$ cat src/rtl/pc_sequencer.sv
// Fetch sequencer for pc_register: boot, fetch with timeout, execute redirect, trap vectoring.
// Define PC_SEQ_PERF_EN to build the retired-instruction counter; otherwise instr_count is tied to zero.
module pc_sequencer #(
  parameter logic [31:0] RESET_VECTOR   = 32'h0000_0000,
  parameter logic [31:0] TRAP_VECTOR    = 32'h0000_0080,
  parameter int unsigned TIMEOUT_CYCLES = 16
) (
  input  logic        clk,
  input  logic        reset,
  input  logic [31:0] PC,
  output logic [31:0] next_PC,
  output logic        imem_req,
  output logic [31:0] imem_addr,
  input  logic        imem_ack,
  input  logic [31:0] imem_rdata,
  output logic        instr_valid,
  output logic [31:0] instr,
  input  logic        stall,
  input  logic        branch_taken,
  input  logic [31:0] branch_target,
  input  logic        jump,
  input  logic [31:0] jump_target,
  output logic        trap,
  output logic [1:0]  trap_cause,
  output logic [31:0] epc,
  output logic [31:0] instr_count
);

  // state   | meaning
  // S_BOOT  | drive RESET_VECTOR into pc_register
  // S_REQ   | fetch request outstanding at PC, timeout counter running
  // S_EXEC  | instr valid; redirect or hold on stall
  // S_TRAP  | one-cycle trap pulse, redirect to TRAP_VECTOR
  typedef enum logic [1:0] {S_BOOT, S_REQ, S_EXEC, S_TRAP} state_t;

  localparam logic [7:0] TO_LAST = 8'(TIMEOUT_CYCLES - 1);

  state_t      r_state;
  logic [7:0]  r_cnt;
  logic [31:0] r_instr;
  logic [1:0]  r_cause;
  logic [31:0] r_epc;

  logic [31:0] w_target;
  logic        w_misaligned;
  logic        w_timeout;
  logic        w_retire;

  assign w_target     = jump ? jump_target : (branch_taken ? branch_target : PC + 32'd4);
  assign w_misaligned = |w_target[1:0];
  assign w_timeout    = (TIMEOUT_CYCLES != 0) && (r_cnt == TO_LAST) && !imem_ack;
  assign w_retire     = !reset && (r_state == S_EXEC) && !stall && !w_misaligned;

  // Strobes are gated by reset so a request in flight is dropped the same cycle.
  assign imem_req    = !reset && (r_state == S_REQ);
  assign imem_addr   = imem_req ? PC : 32'h0;
  assign instr_valid = !reset && (r_state == S_EXEC);
  assign trap        = !reset && (r_state == S_TRAP);
  assign instr       = r_instr;
  assign trap_cause  = r_cause;
  assign epc         = r_epc;

  always_comb begin
    next_PC = PC;
    if (reset) begin
      next_PC = RESET_VECTOR;
    end else begin
      case (r_state)
        S_BOOT:  next_PC = RESET_VECTOR;
        S_REQ:   next_PC = PC;
        S_EXEC:  if (!stall && !w_misaligned) next_PC = w_target;
        S_TRAP:  next_PC = TRAP_VECTOR;
        default: next_PC = PC;
      endcase
    end
  end

  always_ff @(posedge clk) begin
    if (reset) begin
      r_state <= S_BOOT;
      r_cnt   <= 8'd0;
      r_instr <= 32'h0;
      r_cause <= 2'b00;
      r_epc   <= 32'h0;
    end else begin
      case (r_state)
        S_BOOT: begin
          r_cnt   <= 8'd0;
          r_state <= S_REQ;
        end
        S_REQ: begin
          if (imem_ack) begin
            r_instr <= imem_rdata;
            r_cnt   <= 8'd0;
            r_state <= S_EXEC;
          end else if (w_timeout) begin
            r_cause <= 2'b10;
            r_epc   <= PC;
            r_cnt   <= 8'd0;
            r_state <= S_TRAP;
          end else begin
            r_cnt <= r_cnt + 8'd1;
          end
        end
        S_EXEC: begin
          if (!stall) begin
            if (w_misaligned) begin
              r_cause <= 2'b01;
              r_epc   <= PC;
              r_state <= S_TRAP;
            end else begin
              r_state <= S_REQ;
            end
          end
        end
        S_TRAP:  r_state <= S_REQ;
        default: r_state <= S_BOOT;
      endcase
    end
  end

`ifdef PC_SEQ_PERF_EN
  logic [31:0] r_count;

  always_ff @(posedge clk) begin
    if (reset) r_count <= 32'h0;
    else if (w_retire) r_count <= r_count + 32'd1;
  end

  assign instr_count = r_count;
`else
  logic w_unused_retire;
  assign w_unused_retire = w_retire;
  assign instr_count     = 32'h0;
`endif

endmodule
$ cat config.mk
export PLATFORM = ihp-sg13g2
export DESIGN_NAME = pc_sequencer
export DESIGN_NICKNAME = d
export VERILOG_FILES = /design/src/rtl/pc_sequencer.sv
export SDC_FILE = /design/constraint.sdc
export NUM_CORES = 1
export LEC_CHECK = 0
export ABC_AREA = 1
export BUFFER_PORTS_ARGS = -buffer_cell sg13g2_buf_4
export CORE_MARGIN = 20
export CORE_UTILIZATION = 47
export DETAILED_ROUTE_END_ITERATION = 8
export PLACE_DENSITY = 0.82
export SKIP_CTS_REPAIR_TIMING = 1
export SLEW_MARGIN = 5
export SYNTH_ARGS = -nofsm -noshare
export SYNTH_HDL_FRONTEND = slang
export SYNTH_SLANG_ARGS = --single-unit
$ cat constraint.sdc
create_clock -name clk -period 5.4 [get_ports clk]
set_input_delay 0.81 -clock clk [delete_from_list [all_inputs] [get_ports clk]]
set_output_delay 0.81 -clock clk [all_outputs]
set_load 0.05 [all_outputs]
# Yosys cells after proc, flatten, opt, wreduce, memory -nomap -nowiden
# Cells that the tools add are included.
# W data, S select, Z words.
dict set report word_totals {
  register_bits 76
  input_bits 134
  output_inout_bits 165
  wordCells 57
}
dict set report op_classes {
  n_addsub 2
  eq_ne 9
  muxes 24
  n_reduce_logical 17
}
# cell count
set op_table {}
lappend op_table {{$mux W32} 9}
lappend op_table {{$pmux W32 S4} 1}
lappend op_table {{$pmux W32 S2} 1}
lappend op_table {{$add A32 B3 Y32 const B} 1}
lappend op_table {{$mux W2} 8}
lappend op_table {{$mux W8} 2}
lappend op_table {{$pmux W8 S2} 1}
lappend op_table {{$add A8 B1 Y8 const B} 1}
lappend op_table {{$eq A8 B4 Y1 const B} 1}
lappend op_table {{$ne A2 B2 Y1 const B} 4}
lappend op_table {{$pmux W2 S3} 1}
lappend op_table {{$logic_and A1 B1 Y1} 5}
lappend op_table {{$reduce_and A5 Y1} 1}
lappend op_table {{$eq A2 B2 Y1 const B} 2}
lappend op_table {{$logic_not A1 Y1} 4}
lappend op_table {{$pmux W2 S2} 1}
lappend op_table {{$reduce_and A2 Y1} 2}
lappend op_table {{$reduce_bool A2 Y1} 2}
lappend op_table {{$reduce_or A2 Y1} 2}
lappend op_table {{$ne A3 B3 Y1 const B} 1}
lappend op_table {{$eq A2 B1 Y1 const B} 1}
lappend op_table {{$logic_not A2 Y1} 1}

# Longest topological paths before layout
# Gate-level depths: netlist of the first run.
dict set report depth {
  word_depth 9
  ltp_mapped 18
  ltp_nobuf 18
}

# Least setup slack after synthesis of the first run
# OpenSTA, ideal clock, no wires.
dict set report synth_timing {
  path_type {input port to output port}
  startpoint {input port PC[3]}
  endpoint {output port next_PC[26]}
  arrival_time_ns 3.036
  required_ns 4.590
  path_slack_ns 1.554
  cell_stages 14
  n_path_buf 0
  cell_sequence {nand2_2 -> nor3_2 -> nand4_1 -> nor3_2 -> nand4_1 -> nor3_2 -> nand4_1 -> nor3_2 -> nand4_1 -> nor2_1 -> nor2_1 -> o21ai_1 -> a22oi_1 -> o21ai_1}
}
dict set report synth_via {
  elab_chain_len 6
}
# item line_no
set synth_lines {}
lappend synth_lines {{start, declared} 10} ;# input logic [31:0] PC,
lappend synth_lines {{$add A32 B3 Y32} 49} ;# assign w_target = jump ? jump_target : (branch_taken ? branch_target : PC + 32'd4);
lappend synth_lines {{$mux W32 (2 in a row)} 49}
lappend synth_lines {{$mux W32} 71} ;# S_EXEC: if (!stall && !w_misaligned) next_PC = w_target;
lappend synth_lines {{$pmux W32 S4} 68} ;# case (r_state)
lappend synth_lines {{$mux W32} 65} ;# if (reset) begin
lappend synth_lines {{end, declared} 11} ;# output logic [31:0] next_PC,
# Every way passes these cells.

# Worst setup path in the final report of the first run
dict set report layout_timing {
  startpoint {input port PC[3]}
  endpoint {output port next_PC[30]}
}
# The elaborated chain is that of the path after synthesis.

==> summary.md, run 1 <==
| Metric | Value |
|---|---|
| Status | finished, violations left |
| Failing checks | fanout limit |
| RSZ-0062 raised after global routing | false |
| Port buffer count | 266 |
| Vias in the first global route | 5928 |
| Largest net degree at the start of global routing | 17 |
| Gr usage total | 0.126 |
| Final Non-Filler Cells | 1081 |
| Clk pwr share | 0.232 |
| Most frequent CP cell | nand2_2 |
| Crit path launch | PC[3] |
| Hold path start | trap_cause[0] |
| Worst slew pin tran | 0.390 ns |
| Syn. warnings | 1 |
| Share of layout cells above drive strength 1 | 0.283 |
| Fin crit share | 0.827 |
| Cell Area, Synth | 0.00904 mm² |
| Area of the multi-input gates | 0.00409 mm² |
| Critical path endpoint category | output pin |
| Critical path arrival | 3.66 ns |
| Psw | 455 µW |
| Maximum vdd drop | 2.21 mV |
| Dpl hpwl | 26200 µm |
| Synthesis-stage register bit count | 76 |
| Setup WS post-layout | 0.933 ns |
| Worst-Skew Late Latency | 0.33 ns |
| Worst flop-to-flop path startpoint | r_state[1] |
| Sequential share of the synthesized area | 0.412 |
| Fin crit period | 4.47 ns |
| Root Driver | buf_4 |
| Sequential cell area | 0.00372 mm² |
| First-pass GRT wire length | 43900 µm |
| Top Ports | 299 |
| CTS tree | done |
| Skew final | 0.00493 ns |
| Vias | 5858 |
| Worst path cell trace | buf_4 -> nand2_2 -> nor3_2 -> nand4_1 -> nor3_2 -> nand4_1 -> nor3_2 -> nand4_1 -> nor3_2 -> nand4_1 -> nor3_2 -> nand3_1 -> nand2_1 -> nand2_2 -> nand2_2 -> nand2_2 -> nand2_2 -> nand2_2 -> buf_4 |
| R2r worst-path depth | 12 |
| Hold Vio Cnt, Final | 0 |
| H-tree levels | 4 |
| Initial Util | 0.495 |
| Fillcell total | 880 |
| Delay-heaviest family, CP | simple AND/OR/NAND/NOR gates |
| Number of diodes | 0 |
| Max Slew Vio Count | 0 |
| MaxCap Viol Count | 0 |
| Switching portion of total power | 0.275 |
| Routed via count divided by cell count | 5.42 |
| Clk buf depth | 2 |
| Sequential share of power | 0.507 |
| Post-Synthesis Cells | 706 |
| Routed wire length | 30500 µm |
| Layout area overhead | 53.7% |
| Die ar. | 0.0319 mm² |
| Post-DR wirelength/cell | 28.3 µm |
| Slowest cell delay on critical path | 0.29 ns |
| Sink Count | 76 |
| Area leader, netlist | dfrbpq_1 |
| Slowest CP cell | nand4_1 |
| DP Worst Slack | 1.02 ns |
| Setup CP Type | in -> out |
| Final setup viols | 0 |
| Crit start category | input port |
| Die Width | 179 µm |
| Initial antenna violation count | 0 |
| Setup_tns | 0 ns |
| Share of the synthesized area in the top cell type | 0.412 |
| Die Y | 179 µm |
| Pwr per Cell Area | 119 mW/mm² |
| Top post-synthesis cells by count | a21oi_1, o21ai_1, inv_1 |
| GRT overflow | 0 |
| Slew HR | 0.845 |
| Worst min path class | reg -> reg |
| Yosys cell types | 29 |
| Syn avg cell area | 12.8 µm² |
| Nets | 1213 |
| Crit path required time | 4.59 ns |
| Worst hold stages | 2 |
| CP Max Fanout | 6 |
| GP Congestion | 0.615 |
| N_taps | 0 |
| LEAKAGE | 0.380 µW |
| Power share of the combinational group | 0.261 |
| First DRT Iteration DRCs | 291 |
| Core footprint | 0.0183 mm² |
| Top-count cell post-synth | a21oi_1 |
| Hold EP | trap_cause[0] |
| Synth top area cells | dfrbpq_1, a21oi_1, o21ai_1 |
| Max Freq | 224 MHz |
| Drt pass-1 iters | 5 |
| CTS buffer count | 17 |
| Main synth FF type | dfrbpq_1 |
| DRC | 0 |
| Placed Cells | 1060 |
| Clock transition at path regs | 0.03 ns |
| FP Rows | 35 |
| R2R setup slack | 3.47 ns |
| Int Pwr | 1200 µW |
| CP bufs+invs | 2 |
| Final ANT Viol Nets | 0 |
| Worst R2R End | epc[31] |
| Max-fanout violation count | 1 |
==> power groups by stage <==
stage	clock, µW	sequential (µW)	combinational (µW)
after floorplan	0	911	180
after global placement	0	845	425
after detailed placement	0	846	428
after CTS	391	839	430
after global routing	412	841	461
final	384	839	433
==> cells in the final DEF (no fill, tap or decap), drive strengths merged, types with 13 or more instances in the layout <==
cell type	Yosys	routed
buf	74	339
inv	111	115
a21oi	111	111
o21ai	110	110
dfrbpq	76	76
tiehi	1	76
nor2	60	60
nand2	51	51
tielo	1	32
nand3	21	21
nor3	16	16
a21o	13	13
nand2b	13	13
==> worst max-delay path by stage <==
stage,endpoint,slack [ns],cells past startpoint
finish,next_PC[30],0.93,19
global route,next_PC[30],0.61,19
CTS,next_PC[29],1.03,18
detailed placement,next_PC[29],1.02,18
global placement,next_PC[29],1.14,18
floorplan,next_PC[26],1.55,14
==> layout make-up <==
class | instances | area share
repair buffers | 322 | 0.307
multi-input cells | 443 | 0.294
flip-flops and latches | 76 | 0.268
tie cells | 108 | 0.0564
inverters | 111 | 0.0446
clock buffers | 17 | 0.0282
clock inverters | 4 | 0.00157
==> state kept, by name, summed over array words and instances (netlist names) <==
name	count
r_state	2
trap_cause	2
instr	32
epc	32
r_cnt	8
==> layer usage <==
layer,wire (µm),up-vias,part of all wire,track usage
Metal1,-,3016,-,-
Metal2,15500,2688,0.51,0.305
Metal3,14200,152,0.47,0.208
Metal4,860,2,0.028,0
Metal5,11,-,0.00036,0
==> cells by family after synthesis <==
group           count (synthesis)  share of synthesized area
flops                          76                      0.412
other cells                     2                    0.00160
compound gates                253                      0.266
buf+inv                       185                      0.134
simple gates                  181                      0.172
xor+xnor                        9                     0.0144
==> metrics by stage <==
step,cell area [µm²],hold WS [ns],util,total power [µW]
finish,13900,0.321,0.760,1660
global route,13900,0.341,0.760,1710
CTS,13900,0.325,0.760,1660
detailed placement,13500,0.313,0.738,1270
global placement,13500,0.298,0.738,1270
floorplan,9810,0.277,-,1090
==> worst min-delay path, delay by kind of cell (launching register included) <==
| family | cells | cell delay, ns |
|---|---|---|
| and+or+nand+nor | 1 | 0.04 |
| DFF | 1 | 0.18 |
| AOI/OAI and AO/OA | 1 | 0.07 |
No activity file was read; power rests on OpenSTA's default activity.
==> run 2: changes to the inputs <==
- ABC_AREA: 1 -> 0
- CORE_UTILIZATION: 47 -> 45
- PLACE_DENSITY: 0.82 -> 0.78
- clock period: 5.4 -> 3.9 ns (I/O delays scaled with it)
==> summary.md, run 2 <==
| Metric | Value |
|---|---|
| Status | finished, violations left |
| Failing checks | fanout limit |
| Worst min path class | reg -> reg |
| Max-fanout violation count | 1 |
| Core footprint | 0.0233 mm² |
| Share of layout cells above drive strength 1 | 0.254 |
| Die Width | 195 µm |
| FP Rows | 40 |
| Post-route design area | 0.0156 mm² |
| Initial Util | 0.462 |
| Hold EP | trap_cause[0] |
| Number of diodes | 0 |
| Placement-stage cell area | 0.0148 mm² |
| Routed wire length | 34100 µm |
| CTS buffer count | 17 |
| Skew final | 0.00711 ns |
| GRT overflow | 0 |
| CTS tree | done |
| RSZ-0062 raised after global routing | false |
| Top-count cell post-synth | nand2_1 |
| First-pass GRT wire length | 49800 µm |
| Share of the synthesized area in the top cell type | 0.346 |
| Final setup viols | 0 |
| Nets | 1284 |
| Syn. warnings | 1 |
| Worst-Skew Late Latency | 0.30 ns |
| Pwr per Cell Area | 169 mW/mm² |
| Vias in the first global route | 6656 |
| Syn avg cell area | 13.5 µm² |
| Slew HR | 0.777 |
| Fin crit period | 2.80 ns |
| Max Freq | 357 MHz |
| Crit path required time | 3.31 ns |
| Dpl hpwl | 28800 µm |
| Sink Count | 76 |
| LEAKAGE | 0.589 µW |
| Routed via count divided by cell count | 5.71 |
| Area of the multi-input gates | 0.00574 mm² |
| DRC | 0 |
| Area leader, netlist | dfrbpq_1 |
| Sequential share of the synthesized area | 0.346 |
| Cell Area, Synth | 0.0108 mm² |
| Synthesis-stage register bit count | 76 |
| Main synth FF type | dfrbpq_1 |
| Crit path launch | jump |
| Top post-synthesis cells by count | nand2_1, dfrbpq_1, buf_1 |
| Post-DR wirelength/cell | 29.6 µm |
| R2r worst-path depth | 7 |
| Port buffer count | 266 |
| Post-Synthesis Cells | 800 |
| Worst flop-to-flop path startpoint | r_state[1] |
| Root Driver | buf_8 |
| Setup_tns | 0 ns |
| Hold path start | trap_cause[0] |
| Setup CP Type | in -> out |
| Gr usage total | 0.118 |
| Yosys cell types | 36 |
| Vias | 6579 |
| Maximum vdd drop | 3.32 mV |
| Commonest non-fill, non-tap cell in the layout | buf_4 |
| Critical path arrival | 2.22 ns |
| GP Congestion | 0.633 |
| Clock transition at path regs | 0.03 ns |
| Top Ports | 299 |
| Pwr Total | 2640 µW |
| Final ANT Viol Nets | 0 |
| Worst hold stages | 2 |
| Hold Vio Cnt, Final | 0 |
| Max Slew Vio Count | 0 |
| Die Y | 195 µm |
| Sequential cell area | 0.00372 mm² |
| R2R setup slack | 2.08 ns |
| Die ar. | 0.0379 mm² |
| N_taps | 0 |
| Worst R2R End | epc[0] |
| Worst slew pin tran | 0.558 ns |
| Initial antenna violation count | 0 |
| Synth top area cells | dfrbpq_1, nand2_1, mux2_1 |
| Most frequent cells in the layout | buf_4, nand2_1, dfrbpq_1, tiehi, buf_1 |
| Largest net degree at the start of global routing | 17 |
| Placed Cells | 1131 |
| Final Non-Filler Cells | 1152 |
| Critical path endpoint category | output pin |
| Fin crit share | 0.718 |
| Crit start category | input port |
| H-tree levels | 4 |
| CP Max Fanout | 8 |
| First DRT Iteration DRCs | 401 |
| Fillcell total | 1257 |
| Drt pass-1 iters | 5 |
| Clk buf depth | 2 |
| MaxCap Viol Count | 0 |
| Layout area overhead | 44.8% |
run 2: per-layer routing:
| metal | wire [µm] | track usage | up-vias |
|---|---|---|---|
| Metal1 | - | - | 3341 |
| Metal2 | 15600 | 0.270 | 3051 |
| Metal3 | 17100 | 0.208 | 185 |
| Metal4 | 1300 | 0.00163 | 2 |
| Metal5 | 2 | 0 | - |
run 2: cell type report:
class,instances,share of cell area
Clock buffer,17,0.0481
Sequential cell,76,0.239
Inverter,37,0.0129
Tie cell,108,0.0503
Timing Repair Buffer,335,0.280
Clock inverter,4,0.00140
Multi-Input combinational cell,575,0.368
run 2: through the flow:
step | worst slack (ns) | hold WS, ns | utilization
2_1_floorplan | 1.43 | 0.291 | -
3_3_place_gp | 1.18 | 0.288 | 0.636
3_5_place_dp | 1.15 | 0.289 | 0.636
4_1_cts | 1.15 | 0.297 | 0.669
5_1_grt | 0.991 | 0.311 | 0.669
6_report | 1.10 | 0.294 | 0.669
run 2: kinds of logic (layout without fill, tap and decap cells):
group	count (synthesis)	count (layout)	share of synthesized area
DFF	76	76	0.346
and+or+nand+nor	375	375	0.315
muxes	35	35	0.0590
xor gates and xnor gates	9	9	0.0121
buffers and inverters	147	393	0.119
other	2	108	0.00135
AOI/OAI and AO/OA	156	156	0.147
run 2: how the worst max path moves through the flow:
| stage | end | slack (ns) | cells past startpoint |
|---|---|---|---|
| after detailed placement | next_PC[30] | 1.15 | 10 |
| after CTS | next_PC[30] | 1.15 | 10 |
| after global routing | next_PC[30] | 0.99 | 10 |
| final | next_PC[30] | 1.10 | 10 |
| after floorplan | next_PC[30] | 1.43 | 8 |
| after global placement | next_PC[30] | 1.18 | 10 |
run 2: report_power, final:
group          switching [µW]  internal (µW)
Sequential               16.9           1120
Clock                     260            616
Combinational             385            245
run 2: critical path, cell delays in order:
cell and delay (ns):
buf_4 0.07, buf_1 0.14, nor4_2 0.16, a221oi_1 0.12
buf_1 0.18, buf_1 0.16, nor2_2 0.24, mux2_1 0.22
a221oi_1 0.16, buf_4 0.18
==> run 3: changes to the inputs <==
- clock period: 3.9 -> 2.54 ns (I/O delays scaled with it)
==> summary.md, run 3 (same netlist as run 2, synthesis figures left out) <==
| Metric | Value |
|---|---|
| MaxCap Viol Count | 0 |
| Critical path arrival | 1.88 ns |
| Share of layout cells above drive strength 1 | 0.255 |
| Fillcell total | 1216 |
| Slowest CP cell | dfrbpq_1 |
| Top Ports | 299 |
| Drt pass-1 iters | 5 |
| CP Max Fanout | 8 |
| CP endpoint | next_PC[20] |
| Status | finished, violations left |
| Worst slew pin tran | 0.421 ns |
| Skew final | 0.00529 ns |
| CTS tree | done |
| Fin crit period | 2.26 ns |
| Setup CP Type | reg -> out |
| Hold Vio Cnt, Final | 0 |
| Max Slew Vio Count | 0 |
| RSZ-0062 raised after global routing | false |
| LEAKAGE | 0.592 µW |
| CP Depth | 9 |
| Most frequent CP cell | buf_1 |
| R2r worst-path depth | 7 |
| First-pass GRT wire length | 50600 µm |
| Crit start category | flip-flop |
| Vias in the first global route | 6743 |
| Initial antenna violation count | 0 |
| FP Rows | 40 |
| Layout area overhead | 45.4% |
| GRT overflow | 0 |
| Delay-heaviest family, CP | buffers and inverters |
| Commonest non-fill, non-tap cell in the layout | buf_4 |
| DRC | 0 |
| Initial Util | 0.462 |
| Critical path endpoint category | output pin |
| Slew HR | 0.832 |
| R2R setup slack | 0.99 ns |
| Final Non-Filler Cells | 1160 |
| Die ar. | 0.0379 mm² |
| Pwr per Cell Area | 259 mW/mm² |
| Die Y | 195 µm |
| Max Freq | 443 MHz |
| H-tree levels | 4 |
| Post-DR wirelength/cell | 29.8 µm |
| Vias | 6650 |
| Clock transition at path regs | 0.03 ns |
| Dpl hpwl | 29300 µm |
| Final Hold Slack | 0.253 ns |
| Crit path required time | 2.16 ns |
| Nets | 1292 |
| CTS buffer count | 17 |
| Setup_tns | 0 ns |
| Die Width | 195 µm |
| Slowest cell delay on critical path | 0.24 ns |
| Fin crit share | 0.889 |
| Root Driver | buf_8 |
| First DRT Iteration DRCs | 417 |
| Clk buf depth | 2 |
| Worst path cell trace | nor2b_2 -> nand2_1 -> inv_1 -> buf_1 -> buf_1 -> buf_1 -> a221oi_1 -> o21ai_1 -> buf_4 |
| Max-fanout violation count | 1 |
| Placed Cells | 1139 |
| Gr usage total | 0.119 |
| Sink Count | 76 |
| Most frequent cells in the layout | buf_4, nand2_1, dfrbpq_1, tiehi, buf_1 |
| Final ANT Viol Nets | 0 |
| Final setup viols | 0 |
| Number of diodes | 0 |
| N_taps | 0 |
| Routed wire length | 34500 µm |
| Core footprint | 0.0233 mm² |
| Worst R2R End | epc[19] |
| Worst flop-to-flop path startpoint | r_state[0] |
| Worst min path class | in -> reg |
| Largest net degree at the start of global routing | 17 |
| Failing checks | fanout limit |
| GP Congestion | 0.638 |
| Crit path launch | r_state[0] |
| CP bufs+invs | 5 |
| Worst-Skew Late Latency | 0.30 ns |
| Routed via count divided by cell count | 5.73 |
| Port buffer count | 266 |
| Maximum vdd drop | 5.99 mV |
## run 3: cell count changes in the layout (fill, tap and decap cells not counted), sizes merged
cell	previous run	this run
buf	352	360
## run 3: stage by stage
step	area [µm²]	worst slack [ns]	total power [µW]	utilization
global placement	14900	0.382	2710	0.638
floorplan	11500	0.481	2360	-
global route	15600	0.119	4190	0.672
finish	15600	0.282	4060	0.672
detailed placement	14900	0.373	2710	0.638
CTS	15600	0.292	4070	0.672
## run 3: worst min-delay path by stage
stage          slack [ns]            from        end  cells after the start
3_3_place_gp         0.29       instr[16]  instr[16]                      2
5_1_grt              0.23  imem_rdata[13]  instr[13]                      3
4_1_cts              0.23  imem_rdata[13]  instr[13]                      3
2_1_floorplan        0.29        r_cnt[7]   r_cnt[7]                      2
6_report             0.25  imem_rdata[28]  instr[28]                      3
3_5_place_dp         0.29       instr[17]  instr[17]                      2
## run 3: tightest hold or removal path, cell delays in order
cell and delay [ns]:
buf_4 0.06, nand2_1 0.03, a21oi_1 0.04
## run 3: power by group
| part | switching (µW) | internal [µW] | total [µW] |
|---|---|---|---|
| logic | 593 | 379 | 972 |
| clock network | 403 | 946 | 1350 |
| registers | 25.1 | 1710 | 1740 |
| total | 1020 | 3040 | 4060 |
## run 3: cell type report
cell class,instances,area [µm²],area share
repair buffers,343,4430,0.283
inverters,37,201,0.0129
clock inverters,4,21.8,0.00139
tie cells,108,784,0.0501
flip-flops and latches,76,3720,0.238
clock buffers,17,749,0.0479
multi-input cells,575,5740,0.367
## run 3: per-layer routing
layer / share of wire / global-route usage / up-vias / wire length [µm]
Metal1: - / - / 3355 / -
Metal5: 0.0014 / 0 / - / 49
Metal2: 0.46 / 0.269 / 3037 / 15700
Metal3: 0.50 / 0.210 / 249 / 17200
Metal4: 0.046 / 0.00535 / 9 / 1590
